[config.mk]
export PLATFORM = ihp-sg13g2
export DESIGN_NAME = mem_arbiter
export DESIGN_NICKNAME = d
export VERILOG_FILES = /design/src/rtl/mem_arb_pkg.sv /design/src/rtl/mem_arb_tag_fifo.sv /design/src/rtl/mem_arbiter.sv
export SDC_FILE = /design/constraint.sdc
export NUM_CORES = 1
export LEC_CHECK = 0
export ABC_AREA = 1
export ABC_CLOCK_PERIOD_IN_PS = 1300
export BUFFER_PORTS_ARGS = -buffer_cell sg13g2_buf_2
export CAP_MARGIN = 20
export CORE_AREA = 18 18 298 301
export CTS_CLUSTER_DIAMETER = 100
export DETAILED_ROUTE_END_ITERATION = 7
export DIE_AREA = 0 0 316 319
export SETUP_SLACK_MARGIN = 0.15
export SLEW_MARGIN = 5
export SYNTH_ARGS = -nofsm -noshare
export SYNTH_HDL_FRONTEND = slang
export SYNTH_SLANG_ARGS = --single-unit
[constraint.sdc]
create_clock -name clk -period 1.3 [get_ports clk]
set_clock_uncertainty 0.1 [all_clocks]
set_input_delay 0.065 -clock clk [delete_from_list [all_inputs] [get_ports clk]]
set_output_delay 0.065 -clock clk [all_outputs]
set_load 0.05 [all_outputs]
[src/rtl/mem_arb_pkg.sv]
// Shared constants, requester id encoding and FSM state encoding for the
// backing-memory arbiter.
package mem_arb_pkg;

  localparam int MEM_ADDR_BITS = 28;
  localparam int MEM_DATA_BITS = 128;
  localparam int MEM_MASK_BITS = MEM_DATA_BITS / 8;
  localparam int BEATS         = 4;
  localparam int RD_DEPTH      = 4;

  typedef enum logic {
    REQ_I = 1'b0,
    REQ_D = 1'b1
  } req_id_e;

  typedef enum logic {
    ST_ARB   = 1'b0,
    ST_WDATA = 1'b1
  } arb_state_e;

  function automatic req_id_e other_req(input req_id_e id);
    return (id == REQ_I) ? REQ_D : REQ_I;
  endfunction

endpackage

[src/rtl/mem_arb_tag_fifo.sv]
// In-order FIFO of requester ids for outstanding reads; head names the owner
// of the read response currently streaming back.
module mem_arb_tag_fifo
  import mem_arb_pkg::*;
#(
  parameter int DEPTH = RD_DEPTH
) (
  input  logic    clk,
  input  logic    reset,
  input  logic    push,
  input  req_id_e push_id,
  input  logic    pop,
  output req_id_e head,
  output logic    empty,
  output logic    full
);

  localparam int PW = $clog2(DEPTH);

  req_id_e       ids_q [DEPTH];
  req_id_e       ids_d [DEPTH];
  logic [PW-1:0] wptr_q, wptr_d;
  logic [PW-1:0] rptr_q, rptr_d;
  logic [PW:0]   count_q, count_d;

  always_comb begin
    ids_d   = ids_q;
    wptr_d  = wptr_q;
    rptr_d  = rptr_q;
    count_d = count_q;
    if (push) begin
      ids_d[wptr_q] = push_id;
      wptr_d        = wptr_q + PW'(1);
    end
    if (pop) begin
      rptr_d = rptr_q + PW'(1);
    end
    // simultaneous push and pop leaves the occupancy unchanged
    case ({push, pop})
      2'b10:   count_d = count_q + (PW+1)'(1);
      2'b01:   count_d = count_q - (PW+1)'(1);
      default: count_d = count_q;
    endcase
  end

  always_ff @(posedge clk) begin
    if (!reset) begin
      wptr_q  <= '0;
      rptr_q  <= '0;
      count_q <= '0;
      for (int k = 0; k < DEPTH; k++) begin
        ids_q[k] <= REQ_I;
      end
    end else begin
      wptr_q  <= wptr_d;
      rptr_q  <= rptr_d;
      count_q <= count_d;
      ids_q   <= ids_d;
    end
  end

  assign head  = ids_q[rptr_q];
  assign empty = (count_q == '0);
  assign full  = (count_q == (PW+1)'(DEPTH));

endmodule

[src/rtl/mem_arbiter.sv]
// Shares one 128-bit memory port between the i-cache and d-cache.
// Define MEM_ARB_FIXED_PRIO_EN to make d win every contested arbitration.
module mem_arbiter
  import mem_arb_pkg::*;
(
  input  logic                     clk,
  input  logic                     reset,
  input  logic                     i_req_valid,
  output logic                     i_req_ready,
  input  logic [MEM_ADDR_BITS-1:0] i_req_addr,
  input  logic                     i_req_rw,
  input  logic                     i_req_data_valid,
  output logic                     i_req_data_ready,
  input  logic [MEM_DATA_BITS-1:0] i_req_data_bits,
  input  logic [MEM_MASK_BITS-1:0] i_req_data_mask,
  output logic                     i_resp_valid,
  output logic [MEM_DATA_BITS-1:0] i_resp_data,
  input  logic                     d_req_valid,
  output logic                     d_req_ready,
  input  logic [MEM_ADDR_BITS-1:0] d_req_addr,
  input  logic                     d_req_rw,
  input  logic                     d_req_data_valid,
  output logic                     d_req_data_ready,
  input  logic [MEM_DATA_BITS-1:0] d_req_data_bits,
  input  logic [MEM_MASK_BITS-1:0] d_req_data_mask,
  output logic                     d_resp_valid,
  output logic [MEM_DATA_BITS-1:0] d_resp_data,
  output logic                     mem_req_valid,
  input  logic                     mem_req_ready,
  output logic [MEM_ADDR_BITS-1:0] mem_req_addr,
  output logic                     mem_req_rw,
  output logic                     mem_req_data_valid,
  input  logic                     mem_req_data_ready,
  output logic [MEM_DATA_BITS-1:0] mem_req_data_bits,
  output logic [MEM_MASK_BITS-1:0] mem_req_data_mask,
  input  logic                     mem_resp_valid,
  input  logic [MEM_DATA_BITS-1:0] mem_resp_data,
  output logic                     rd_overflow
);

  localparam int BW = $clog2(BEATS);
  localparam logic [BW-1:0] LAST_BEAT = BW'(BEATS - 1);

  arb_state_e    state_q, state_d;
  req_id_e       rr_q, rr_d;
  req_id_e       hold_id_q, hold_id_d;
  req_id_e       wowner_q, wowner_d;
  logic          hold_q, hold_d;
  logic          active_q, active_d;
  logic          ovf_q, ovf_d;
  logic [BW-1:0] wbeat_q, wbeat_d;
  logic [BW-1:0] rbeat_q, rbeat_d;

  logic    active, in_wdata;
  logic    elig_i, elig_d, gnt_valid;
  req_id_e gnt_id;
  logic    cmd_fire, data_fire, resp_hit;
  logic    fifo_push, fifo_pop, fifo_empty, fifo_full;
  req_id_e fifo_head;

  // Handshake outputs stay quiet while reset is low and for one cycle after.
  assign active   = active_q & reset;
  assign in_wdata = active & (state_q == ST_WDATA);

  assign elig_i = i_req_valid & (i_req_rw | ~fifo_full);
  assign elig_d = d_req_valid & (d_req_rw | ~fifo_full);

  always_comb begin
    gnt_id    = REQ_I;
    gnt_valid = 1'b0;
    if (hold_q) begin
      gnt_id    = hold_id_q;
      gnt_valid = (hold_id_q == REQ_D) ? elig_d : elig_i;
    end else if (elig_i && elig_d) begin
`ifdef MEM_ARB_FIXED_PRIO_EN
      gnt_id    = REQ_D;
`else
      gnt_id    = rr_q;
`endif
      gnt_valid = 1'b1;
    end else if (elig_i || elig_d) begin
      gnt_id    = elig_d ? REQ_D : REQ_I;
      gnt_valid = 1'b1;
    end
  end

  assign mem_req_valid = active & (state_q == ST_ARB) & gnt_valid;
  assign mem_req_addr  = (gnt_id == REQ_D) ? d_req_addr : i_req_addr;
  assign mem_req_rw    = (gnt_id == REQ_D) ? d_req_rw : i_req_rw;
  assign i_req_ready   = mem_req_valid & (gnt_id == REQ_I) & mem_req_ready;
  assign d_req_ready   = mem_req_valid & (gnt_id == REQ_D) & mem_req_ready;
  assign cmd_fire      = mem_req_valid & mem_req_ready;

  assign mem_req_data_valid = in_wdata &
                              ((wowner_q == REQ_D) ? d_req_data_valid : i_req_data_valid);
  assign mem_req_data_bits  = (wowner_q == REQ_D) ? d_req_data_bits : i_req_data_bits;
  assign mem_req_data_mask  = (wowner_q == REQ_D) ? d_req_data_mask : i_req_data_mask;
  assign i_req_data_ready   = in_wdata & (wowner_q == REQ_I) & mem_req_data_ready;
  assign d_req_data_ready   = in_wdata & (wowner_q == REQ_D) & mem_req_data_ready;
  assign data_fire          = mem_req_data_valid & mem_req_data_ready;

  assign resp_hit     = mem_resp_valid & ~fifo_empty;
  assign i_resp_valid = active & resp_hit & (fifo_head == REQ_I);
  assign d_resp_valid = active & resp_hit & (fifo_head == REQ_D);
  assign i_resp_data  = mem_resp_data;
  assign d_resp_data  = mem_resp_data;
  assign rd_overflow  = ovf_q;

  assign fifo_push = cmd_fire & ~mem_req_rw;
  assign fifo_pop  = resp_hit & (rbeat_q == LAST_BEAT);

  mem_arb_tag_fifo #(.DEPTH(RD_DEPTH)) u_tag_fifo (
    .clk     (clk),
    .reset   (reset),
    .push    (fifo_push),
    .push_id (gnt_id),
    .pop     (fifo_pop),
    .head    (fifo_head),
    .empty   (fifo_empty),
    .full    (fifo_full)
  );

  always_comb begin
    state_d   = state_q;
    rr_d      = rr_q;
    hold_d    = hold_q;
    hold_id_d = hold_id_q;
    wowner_d  = wowner_q;
    wbeat_d   = wbeat_q;
    rbeat_d   = rbeat_q;
    ovf_d     = ovf_q;
    active_d  = 1'b1;
    case (state_q)
      ST_ARB: begin
        if (cmd_fire) begin
          rr_d   = other_req(gnt_id);
          hold_d = 1'b0;
          if (mem_req_rw) begin
            wowner_d = gnt_id;
            wbeat_d  = '0;
            state_d  = ST_WDATA;
          end
        end else if (mem_req_valid) begin
          // a presented but unaccepted command keeps its owner
          hold_d    = 1'b1;
          hold_id_d = gnt_id;
        end
      end
      ST_WDATA: begin
        if (data_fire) begin
          if (wbeat_q == LAST_BEAT) begin
            wbeat_d = '0;
            state_d = ST_ARB;
          end else begin
            wbeat_d = wbeat_q + BW'(1);
          end
        end
      end
      default: state_d = ST_ARB;
    endcase
    if (mem_resp_valid) begin
      if (!fifo_empty) begin
        rbeat_d = (rbeat_q == LAST_BEAT) ? '0 : rbeat_q + BW'(1);
      end else begin
        ovf_d = 1'b1;
      end
    end
  end

  always_ff @(posedge clk) begin
    if (!reset) begin
      state_q   <= ST_ARB;
      rr_q      <= REQ_I;
      hold_q    <= 1'b0;
      hold_id_q <= REQ_I;
      wowner_q  <= REQ_I;
      wbeat_q   <= '0;
      rbeat_q   <= '0;
      ovf_q     <= 1'b0;
      active_q  <= 1'b0;
    end else begin
      state_q   <= state_d;
      rr_q      <= rr_d;
      hold_q    <= hold_d;
      hold_id_q <= hold_id_d;
      wowner_q  <= wowner_d;
      wbeat_q   <= wbeat_d;
      rbeat_q   <= rbeat_d;
      ovf_q     <= ovf_d;
      active_q  <= active_d;
    end
  end

endmodule

After elaboration in Yosys (flattened, before gate mapping)
Index checks and enable logic that the tools add are counted.

Flip-flop bits (word level): 22. Output and inout bits: 438. Word-level logic and storage cells: 116.

Add/sub/neg operators: 6. Order comparisons: 3. Equality and inequality tests: 8. Mux-type cells: 35. Bitwise operators: 35. Reductions and logical operators: 13.

Operators by type and width (number): 128-bit two-way mux (1); 28-bit two-way mux (1); 1-bit bitwise AND (23); 1-bit two-way mux (21); 16-bit two-way mux (1); 2-bit two-way mux (5); 3-bit AND reduction (3); 2-bit by 1-bit adder with 2-bit output, second input constant (4); 1-bit NOT (8); 2-bit AND reduction (4); 2-bit == test, second input constant (3); 3-bit greater-or-equal comparator, second input constant (2); 2-bit NOT with 3-bit output (2); 3-bit one-hot mux with 2 select lines (1); 4-bit bitwise mux (1); 2-bit != test, second input constant (2); 2-bit one-hot mux with 2 select lines (1); 2-bit nonzero test (2); 3-bit by 1-bit adder with 3-bit output, second input constant (1); 3-bit == test, second input constant (1); 3-bit zero test (1); 3-bit by 1-bit < comparator with 1-bit output, second input constant (1); 3-bit by 1-bit subtractor with 3-bit output, second input constant (1); 1-bit binary-select mux with 2-bit select (1); 7 further kinds (9).

Depth between registers and ports, before layout
Gate-level depths: netlist of run 1.

Word-level depth: 13. Gate-level depth with buffers: 14.

By module
A second synthesis of run 1 with hierarchy kept.

Cells, all modules: 613. Area, all modules: 7417.2 um^2.

Modules (own cells, without submodules): mem_arbiter (instances 1, cells each 538, area an instance 6350.4 um^2, sequential area each 538.9 um^2); mem_arb_tag_fifo (instances 1, cells each 75, area an instance 1066.8 um^2, sequential area each 538.9 um^2).

Least setup slack after synthesis of run 1
Ideal clock, no wire load.

Path kind: register to output. From: register wowner_q. To: output port i_req_data_ready. Arrival time: 1.376 ns. Required time: 1.135 ns. Slack: -0.241 ns. Stages on the path, launching flop included: 5. Buffers on the path: 3. Cells stage by stage: dfrbpq_1 buf_1 buf_1 buf_1 nor4_1.

Cells in the longest elaborated chain, start to end: 3.

Ends and longest elaborated chain: from (decl) (RTL line mem_arbiter.sv:47) `req_id_e wowner_q, wowner_d;`; from (signal assigned) (RTL line mem_arbiter.sv:186) `wowner_q <= wowner_d;`; 1-bit NOT (RTL line mem_arbiter.sv:98) `assign i_req_data_ready = in_wdata & (wowner_q == REQ_I) & mem_req_data_ready;`; 1-bit bitwise AND (2 in series) (RTL line mem_arbiter.sv:98); to (decl) (RTL line mem_arbiter.sv:13) `output logic i_req_data_ready,`.

No other way between the ends.

Final worst setup path of run 1
From: register u_tag_fifo.count_q[0]. To: register wbeat_q[1].

Cells in the longest elaborated chain, start to end: 12.

Ends and longest elaborated chain: from (decl) (RTL line mem_arb_tag_fifo.sv:24) `logic [PW:0] count_q, count_d;`; from (signal assigned) (RTL line mem_arb_tag_fifo.sv:57) `count_q <= count_d;`; 3-bit == test * (RTL line mem_arb_tag_fifo.sv:64) `assign full = (count_q == (PW+1)'(DEPTH));`; 1-bit NOT * (RTL line mem_arbiter.sv:65, mem_arbiter.sv:66); 1-bit OR (on tied branches) (RTL line mem_arbiter.sv:65, mem_arbiter.sv:66); 1-bit bitwise AND (on tied branches) (RTL line mem_arbiter.sv:65, mem_arbiter.sv:66); 1-bit logical OR (RTL line mem_arbiter.sv:81) `end else if (elig_i || elig_d) begin`; 1-bit two-way mux (RTL line mem_arbiter.sv:81); 1-bit two-way mux (RTL line mem_arbiter.sv:74) `end else if (elig_i && elig_d) begin`; 1-bit two-way mux (RTL line mem_arbiter.sv:71) `if (hold_q) begin`; 1-bit bitwise AND (RTL line mem_arbiter.sv:87) `assign mem_req_valid = active & (state_q == ST_ARB) & gnt_valid;`; 1-bit bitwise AND (RTL line mem_arbiter.sv:92) `assign cmd_fire = mem_req_valid & mem_req_ready;`; 2-bit != test (no line); 3-bit AND reduction (no line) *; to (signal assigned) (RTL line mem_arbiter.sv:187) `wbeat_q <= wbeat_d;`; to (decl) (RTL line mem_arbiter.sv:51) `logic [BW-1:0] wbeat_q, wbeat_d;`.

Mark *: on every way between the ends. The rest lies on a longest branch, timed or not. A chain may end at the register's enable or synchronous reset.

==> results of run 1 <==
timing repair:
action,CTS,global route
hold buffers,0,0
setup endpoints to repair,183,194
gates resized for setup,506,72
pin swaps,20,13
setup buffers,36,15
cloned,0,0
metrics by stage:
stage	hold WS, ns	cell area, µm²
CTS	0.0303	15900
floorplan	-0.00277	7700
detailed placement	0.0303	11200
finish	0.0301	16700
global route	0.0305	16700
global placement	0.0303	11200
logic make-up (layout without fill, tap and decap cells):
kind of cell / after synthesis / after routing / synth area share [%]
AOI/OAI and AO/OA: 24 / 24 / 2.99
xor gates and xnor gates: 1 / 1 / 0.196
buffers and inverters: 307 / 684 / 29.9
DFF: 22 / 22 / 14.6
muxes: 172 / 172 / 42.2
other: 1 / 22 / 0.0982
and+or+nand+nor: 85 / 85 / 10.0
critical path, cell delays in order (launching register included):
cell	delay, ns
dfrbpq_2	0.18
nor2_2	0.04
nand3_1	0.05
nand2_1	0.06
o21ai_1	0.12
nand2_2	0.08
nor2_2	0.10
buf_2	0.12
buf_1	0.08
nand2_2	0.07
and2_2	0.11
nor2b_2	0.05
nor2_1	0.04
nor2_1	0.04
layer usage:
metal   part of all wire (%)  global-route usage (%)
Metal2                    47                    17.1
Metal3                    47                    13.1
Metal4                   4.2                   0.618
Metal5                   1.5                   0.456
sequential cells by signal (all words and copies together) (netlist names):
register            count
rr_q                    1
wowner_q                1
rd_overflow             1
u_tag_fifo.ids_q        4
u_tag_fifo.wptr_q       2
wbeat_q                 2
hold_id_q               1
rbeat_q                 2
u_tag_fifo.rptr_q       2
state_q                 1
u_tag_fifo.count_q      3
active_q                1
hold_q                  1
cell type report:
cell class | count | area, µm²
fillers | 5361 | 61400
repair buffers | 647 | 10700
multi-input cells | 282 | 4350
flip-flops and latches | 22 | 1080
clock buffers | 6 | 234
inverters | 29 | 200
tie cells | 22 | 160
clock inverters | 2 | 10.9
where the power goes:
part | switching (W) | internal (W)
sequential | 0.00000863 | 0.000953
clock | 0.000214 | 0.000573
combinational | 0.00143 | 0.00161
synth_stat cells, types with 2 or more instances:
master / count
dfrbpq_1: 22
nor2_1: 20
nand3_1: 10
nand2_1: 20
nor4_1: 2
o21ai_1: 11
nor3_1: 10
and2_1: 2
mux2_1: 172
nor2b_1: 3
nor2_2: 4
nand2_2: 8
a21oi_1: 12
buf_1: 276
inv_1: 28
buf_8: 2
nand4_1: 2
path summary, 6_finish.rpt:
kind	cells past startpoint	start	end	slack (ns)
worst max-delay path	13	u_tag_fifo.count_q[0]	wbeat_q[1]	-0.06
worst min-delay path	0	mem_resp_data[18]	d_resp_data[18]	0.03
worst max register to register	13	u_tag_fifo.count_q[0]	wbeat_q[1]	-0.06
worst min register to register	2	u_tag_fifo.ids_q[2]	u_tag_fifo.ids_q[2]	0.19
==> summary.md, run 1 <==
| Metric | Value |
|---|---|
| Hold crit path type | in -> out |
| DRT iter0 DRCs | 610 |
| Tightest Pin Transition | 0.217 ns |
| Worst EP required | 1.22 ns |
| Initial antenna violation count | 0 |
| Metal3 wire length | 31400 µm |
| Crit path DAT | 1.28 ns |
| Pwr Density | 286 nW/µm² |
| RSZ-0062 raised after global routing | true |
| Relative slew slack | 91.4% |
| Status | complete, but fails checks |
| PortBufs | 536 |
| Warnings, synthesis | 1 |
| Gr usage total | 7.72% |
| Area grow syn2layout | 126% |
| Sum of negative setup slack | -0.783 ns |
| DP Wirelength | 57400 µm |
| Die X | 316 µm |
| CTS buffer count | 5 |
| Final hold viol count | 0 |
| Layout Nets | 1492 |
| Commonest non-fill, non-tap cell in the layout | buf_2 |
| Maximum VDD drop | 0.00680 V |
| Die footprint | 101000 µm² |
| Endpoints failing setup | 42 |
| Root Driver | buf_16 |
| Placed cells | 951 |
| Static Leak | 4100 nW |
| Number of routed nets with antenna violations | 0 |
| Syn Std Cell Area | 7390 µm² |
| Power Total | 0.00479 W |
| # clock sinks | 22 |
| Library cells used by synthesis | 25 |
| Number of diodes | 0 |
| Synthesized area per cell | 12.1 µm² |
| Final Util | 21.4% |
| CTS tree | built |
| CP Max Fanout | 3 |
| Number of max-cap violations | 0 |
| Residual DRC count | 0 |
| Vias per cell | 5.88 |
| Remaining global-route overflow | 0 |
| Initial Util | 9.46% |
| Clock-pin slew on the worst setup and hold paths | 0.02 ns |
| Crit Path Class | reg -> reg |
| Io pins | 921 |
| CP endpoint kind | flip-flop |
| Synth top area share | 42.2% |
| Synthesized flop and latch total | 22 |
| # rows | 74 |
| Post-Layout Cell Count | 1010 |
| Dpl ws | -0.00129 ns |
| Min cycle time layout | 1.36 ns |
| WL/cell | 66.0 µm |
| Clock Latency Late Sink | 0.14 ns |
| First-pass GRT wire length | 77100 µm |
| Metal2 WL | 31500 µm |
| Commonest non-fill, non-tap cells in the layout | 367 x buf_2, 188 x buf_8, 89 x mux2_1 |
| H-tree Lvls | 2 |
| Vert. Die Dim | 319 µm |
| Final GP Congestion | 0.631 |
| Pins over their fanout limit | 0 |
| Core area | 78100 µm² |
| Number of detailed-route iterations in the first pass | 5 |
| Post-Route WL | 66700 µm |
| Vias in the first global route | 5925 |
| Ys flop type | dfrbpq_1 |
| Ranking of synthesized cells by area | mux2_1 42%, buf_1 27%, dfrbpq_1 15% |
| Well-Tap Cells | 0 |
| Deepest clock path buffer count | 2 |
| Fin. max-slew vios | 0 |
| Register area share after synthesis | 14.6% |
| Tcrit/Tclk final | 104% |
| Failing checks | negative setup slack |
| Share of post-route cells with drive strength above 1 | 74.5% |
| Max Fclk | 0.736 GHz |
| Setup WS post-layout | -0.0580 ns |
| Metal4 WL | 2810 µm |
| Setup crit start kind | flip-flop |
| Vias | 5942 |
| Area leader, netlist | mux2_1 |
| Synth Instances | 612 |
| Largest net degree at the start of global routing | 9 |
Power figures use the tool's default switching activity.
==> inputs of run 2 (changes only) <==
==> constraint.sdc (replaced) <==
create_clock -name clk -period 1.3 [get_ports clk]
set_clock_uncertainty 0.1 [all_clocks]
set_input_delay 0 -clock clk [delete_from_list [all_inputs] [get_ports clk]]
set_output_delay 0 -clock clk [all_outputs]
set_load 0.05 [all_outputs]
==> run 2 against run 1 <==
The run still ends with negative setup slack unresolved. Wire length increased by 7.1%. Critical path depth unchanged. Utilization rose by 1.5 points. Final area grew 6.8%. Combinational power up 28%. Sequential cell count is the same. Critical path type unchanged. Highest routed layer unchanged.
==> summary.md, run 2 (synthesis gave the netlist of run 1 again) <==
| Metric | Value |
|---|---|
| Metal3 wire length | 33800 µm |
| Gr usage total | 8.00% |
| Initial Util | 9.46% |
| Layout Nets | 1607 |
| Post-Route WL | 71500 µm |
| # rows | 74 |
| CTS buffer count | 5 |
| RSZ-0062 raised after global routing | true |
| Hold crit path type | in -> reg |
| Tcrit/Tclk final | 103% |
| Clock Latency Late Sink | 0.13 ns |
| CP Max Fanout | 4 |
| Residual DRC count | 0 |
| Die footprint | 101000 µm² |
| Number of max-cap violations | 0 |
| Sum of negative setup slack | -0.178 ns |
| Min-Delay Endpoint | hold_id_q |
| Relative slew slack | 77.6% |
| Static Leak | 4040 nW |
| Status | complete, but fails checks |
| Number of routed nets with antenna violations | 0 |
| Worst r2r path cells | 13 |
| Commonest non-fill, non-tap cells in the layout | 373 x buf_2, 169 x buf_8, 130 x dlygate4sd3_1 |
| Remaining global-route overflow | 0 |
| Placed cells | 948 |
| Max reg flops | 4 |
| Post-Layout Cell Count | 1125 |
| Commonest non-fill, non-tap cell in the layout | buf_2 |
| Metal4 WL | 3780 µm |
| R2r endpoint | wbeat_q[1] |
| WL/cell | 63.5 µm |
| Die X | 316 µm |
| Vias in the first global route | 6413 |
| Final hold viol count | 0 |
| Max Fclk | 0.744 GHz |
| Maximum VDD drop | 0.00518 V |
| Final GP Congestion | 0.606 |
| Fin Hold WS | 0.0361 ns |
| R2r setup slk | -0.04 ns |
| Io pins | 921 |
| Core area | 78100 µm² |
| Number of diodes | 0 |
| Critical R2R Launch | u_tag_fifo.count_q[1] |
| Failing checks | negative setup slack |
| Fin. max-slew vios | 0 |
| DRT iter0 DRCs | 473 |
| Tightest Pin Transition | 0.562 ns |
| Min cycle time layout | 1.34 ns |
| Well-Tap Cells | 0 |
| Root Driver | buf_16 |
| Dpl ws | 0.00690 ns |
| Highest metal layer with signal wires | Metal5 |
| Post-Layout Inst Area | 17900 µm² |
| DP Wirelength | 60300 µm |
| Endpoints failing setup | 7 |
| CP delay by family, top | simple AND/OR/NAND/NOR gates |
| # clock sinks | 22 |
| Worst EP required | 1.21 ns |
| Number of detailed-route iterations in the first pass | 5 |
| Initial antenna violation count | 9 |
| Worst Hold Depth | 3 |
| Area post-placement | 11100 µm² |
| # fillers | 5282 |
| Vias per cell | 5.82 |
| CP peak stage delay | 0.18 ns |
| Crit Path Class | reg -> reg |
| Setup WS post-layout | -0.0437 ns |
| Pins over their fanout limit | 0 |
| Worst path cell trace | nor2_2 > nand3_1 > nand3b_1 > nand2_2 > nand2_2 > nand2_2 > buf_2 > inv_4 > nand2_2 > and2_1 > nor2b_2 > nor2_2 > nor2_1 |
| Clock-pin slew on the worst setup and hold paths | 0.02 ns |
| Share of post-route cells with drive strength above 1 | 64.6% |
| Pwr Density | 316 nW/µm² |
| CTS tree | built |
| H-tree Lvls | 2 |
| Largest net degree at the start of global routing | 9 |
| Setup crit start kind | flip-flop |
| Top Registers | u_tag_fifo.ids_q: 4 flops, u_tag_fifo.count_q: 3 flops |
| Worst path bufs/invs | 2 |
| Vias | 6549 |
| Area grow syn2layout | 142% |
| Deepest clock path buffer count | 2 |
| PortBufs | 536 |
| Critical Path Most Common Cell | nand2_2 |
| Hold Crit Start | mem_req_ready |
| First-pass GRT wire length | 80900 µm |
| Metal2 WL | 33000 µm |
| CP endpoint kind | flip-flop |
| Most flops, register | u_tag_fifo.ids_q |
| Crit-path slowest cell | dfrbpq_2 |
| Crit path DAT | 1.26 ns |
| Vert. Die Dim | 319 µm |
[run 2: what timing repair did]
item	CTS	global route
setup buffers	12	27
hold buffers	130	0
gates resized for setup	233	305
pin swaps	5	9
endpoints found under the hold margin	258	0
setup endpoints to repair	182	121
[run 2: per-layer routing]
metal / up-vias / GRT usage [%]
Metal1: 2791 / -
Metal2: 3357 / 17.1
Metal3: 368 / 14.0
Metal4: 33 / 0.826
Metal5: - / 0.322
[run 2: worst max path at each step]
| stage | start | to | slack [ns] | depth (start not counted) |
|---|---|---|---|---|
| floorplan | active_q | wbeat_q[1] | -0.13 | 9 |
| global placement | u_tag_fifo.count_q[0] | mem_req_addr[18] | 0.01 | 9 |
| detailed placement | u_tag_fifo.count_q[0] | mem_req_addr[18] | 0.007 | 9 |
| CTS | u_tag_fifo.count_q[1] | u_tag_fifo.count_q[0] | 0.02 | 13 |
| global route | u_tag_fifo.count_q[1] | u_tag_fifo.ids_q[1] | -0.12 | 12 |
| finish | u_tag_fifo.count_q[1] | wbeat_q[1] | -0.04 | 13 |
[run 2: stage by stage]
stage | util, % | total power, W
3_5_place_dp | 14.2 | 0.00299
5_1_grt | 22.9 | 0.00580
6_report | 22.9 | 0.00564
3_3_place_gp | 14.2 | 0.00299
4_1_cts | 19.3 | 0.00514
2_1_floorplan | - | 0.00288
[run 2: where the power goes]
| group | internal (W) | total, W | switching, W |
|---|---|---|---|
| combinational | 0.00167 | 0.00388 | 0.00221 |
| sequential | 0.000955 | 0.000970 | 0.0000149 |
| clock | 0.000573 | 0.000788 | 0.000211 |
[run 2: tightest hold or removal path, cell delays in order]
cell and delay, ns:
buf_2 0.08, nor2_2 0.05, a21oi_2 0.07
[run 2: cell type report]
type,instances,area (µm²),area share [%]
Tie cell,22,160,0.893
Clock buffer,6,234,1.31
Timing Repair Buffer,762,11800,66.3
Inverter,29,201,1.13
Multi-Input combinational cell,282,4340,24.3
Sequential cell,22,1080,6.06
Clock inverter,2,10.9,0.0609
==> inputs of run 3 (changes only) <==
CORE_AREA = 18 18 299 302   (was 18 18 298 301)
DIE_AREA = 0 0 317 320   (was 0 0 316 319)
SYNTH_HIERARCHICAL = 1   (was default)
==> run 3 against run 2 <==
Count of clock-buffer cells in the layout did not move. Power shrank 2.3%. Register-to-register slack worse by 0.09 ns. The flow still finishes with violations (negative setup slack). Sequential cell count stayed put. Sequential power is essentially flat. Utilization shrank 0.68 points. Area after synthesis is 0.32% higher. Die area is 0.63% higher. Final area is 2.6% lower. Clock power rose by 2%. Sequential share of layout area is 0.16 points higher. Global-route usage hardly changed.
==> summary.md, run 3 <==
| Metric | Value |
|---|---|
| Number of max-cap violations | 0 |
| Vias | 6404 |
| H-tree Lvls | 2 |
| DP Wirelength | 54700 µm |
| Pins over their fanout limit | 0 |
| Commonest non-fill, non-tap cell in the layout | buf_2 |
| Ys flop type | dfrbpq_1 |
| Layout Nets | 1606 |
| Area post-placement | 11200 µm² |
| Status | complete, but fails checks |
| Top Registers | u_tag_fifo/ids_q: 4 flops, u_tag_fifo/count_q: 3 flops |
| Io pins | 921 |
| Most common cell in the synthesized netlist | buf_1 |
| Switch share | 43.4% |
| First-pass GRT wire length | 82200 µm |
| Sum of negative setup slack | -3.44 ns |
| Ranking of synthesized cells by area | mux2_1 42%, buf_1 26%, dfrbpq_1 15% |
| Setup WS post-layout | -0.137 ns |
| CP Max Fanout | 8 |
| Most flops, register | u_tag_fifo/ids_q |
| Vias in the first global route | 6498 |
| Commonest cells in the netlist | 266 x buf_1, 172 x mux2_1, 26 x inv_1 |
| Synth top area share | 42.1% |
| Commonest non-fill, non-tap cells in the layout | 380 x buf_2, 142 x buf_8, 133 x mux2_1 |
| Clock Latency Late Sink | 0.14 ns |
| Synth Instances | 613 |
| CP endpoint kind | primary output |
| Pwr Density | 317 nW/µm² |
| Crit path DAT | 1.34 ns |
| Dpl ws | -0.132 ns |
| Final GP Congestion | 0.681 |
| Static Leak | 4070 nW |
| Syn Std Cell Area | 7420 µm² |
| Endpoints failing setup | 40 |
| Post-Layout Inst Area | 17400 µm² |
| Fin. max-slew vios | 0 |
| Register area share after synthesis | 14.5% |
| Worst EP required | 1.20 ns |
| Warnings, synthesis | 4 |
| Metal2 WL | 31700 µm |
| Clock Power Share | 14.6% |
| Tcrit/Tclk final | 111% |
| Hold crit path type | in -> reg |
| WL/cell | 60.2 µm |
| Initial antenna violation count | 4 |
| Residual DRC count | 0 |
| Clock-pin slew on the worst setup and hold paths | 0.02 ns |
| Number of routed nets with antenna violations | 0 |
| Synthesized area per cell | 12.1 µm² |
| Max Fclk | 0.696 GHz |
| PortBufs | 536 |
| Synthesized flop and latch total | 22 |
| Core area | 78400 µm² |
| P_int | 0.00312 W |
| Min cycle time layout | 1.44 ns |
| Tightest Pin Transition | 0.596 ns |
| DRT iter0 DRCs | 459 |
| Root Driver | buf_16 |
| Gr usage total | 8.03% |
| Metal4 WL | 4440 µm |
| CTS tree | built |
| Crit Path Class | reg -> out |
| Initial Util | 9.46% |
| Switch Pwr | 0.00239 W |
| Vert. Die Dim | 320 µm |
| Area leader, netlist | mux2_1 |
| Largest net degree at the start of global routing | 9 |
| Remaining global-route overflow | 0 |
| Logic pwr share | 67.8% |
| Final hold viol count | 0 |
| Metal3 wire length | 30300 µm |
| RSZ-0062 raised after global routing | true |
| # clock sinks | 22 |
| Vias per cell | 5.69 |
| Highest metal layer with signal wires | Metal5 |
| Library cells used by synthesis | 27 |
| Share of post-route cells with drive strength above 1 | 61.2% |
| Failing checks | negative setup slack |
| Maximum VDD drop | 0.00329 V |
| CTS buffer count | 5 |
| Number of detailed-route iterations in the first pass | 5 |
| Seq pwr share | 17.6% |
| Relative slew slack | 76.2% |
| Deepest clock path buffer count | 2 |
| Max reg flops | 4 |
| # rows | 74 |
| Setup crit start kind | flip-flop |
| Post-Route WL | 67800 µm |
| Die X | 317 µm |
| Well-Tap Cells | 0 |
| Die footprint | 101000 µm² |
| Area grow syn2layout | 135% |
## run 3: critical path: stages (launching register included)
cell and delay, ns:
dfrbpq_2 0.18, nor2_2 0.07, inv_2 0.04, nor2_2 0.06, nand2b_1 0.08, nand3_1 0.07
nand2_2 0.07, buf_1 0.09, buf_8 0.09, buf_16 0.08, buf_16 0.08, mux2_1 0.15
buf_4 0.14
## run 3: per-stage QoR
stage,utilization (%),total power (W),cells,hold WS (ns)
floorplan,-,0.00286,633,-0.0678
global placement,14.3,0.00296,961,-0.0997
detailed placement,14.3,0.00296,961,-0.0997
CTS,20.4,0.00522,1115,0.0309
global route,22.2,0.00567,1125,0.0459
finish,22.2,0.00551,1125,0.0428
## run 3: final cells by class
class	count	area, µm²
Antenna cell	1	5.44
Clock buffer	6	234
Clock inverter	2	10.9
Fill cell	5335	61000
Inverter	30	203
Multi-Input combinational cell	283	4300
Sequential cell	22	1080
Tie cell	22	160
Timing Repair Buffer	759	11400
## run 3: worst paths after layout
kind / startpoint / to / slack [ns] / cells past startpoint
worst max-delay path: u_tag_fifo/count_q[1] / mem_req_addr[6] / -0.14 / 12
worst min-delay path: reset / active_q / 0.04 / 2
worst max register to register: u_tag_fifo/count_q[1] / u_tag_fifo/count_q[0] / -0.13 / 15
worst min register to register: rd_overflow / rd_overflow / 0.18 / 2
## run 3: what timing repair did
| item | 4_1_cts | 5_1_grt |
|---|---|---|
| gates resized for setup | 293 | 172 |
| pin swaps | 10 | 7 |
| hold endpoints to repair | 258 | 0 |
| setup buffers | 16 | 9 |
| setup endpoints to repair | 183 | 176 |
| hold buffers | 130 | 0 |
## run 3: power by group through the flow
| stage | sequential [W] | combinational (W) | clock, W |
|---|---|---|---|
| final | 0.000973 | 0.00374 | 0.000803 |
| after detailed placement | 0.000979 | 0.00198 | 0 |
| after floorplan | 0.000986 | 0.00188 | 0 |
| after global placement | 0.000978 | 0.00198 | 0 |
| after global routing | 0.000976 | 0.00385 | 0.000847 |
| after CTS | 0.000972 | 0.00343 | 0.000815 |
## run 3: cells by family after synthesis
kind of cell	share of synthesized area [%]
buffers and inverters	29.9
multiplexers	42.1
AND/OR/NAND/NOR	9.32
AO/OA/AOI/OAI	3.60
flip-flops	14.5
XOR/XNOR	0.391
other	0.196
## run 3: layer usage
metal	GRT usage (%)	vias up
Metal1	-	2797
Metal2	17.4	3243
Metal3	13.2	333
Metal4	1.35	31
Metal5	0.624	-
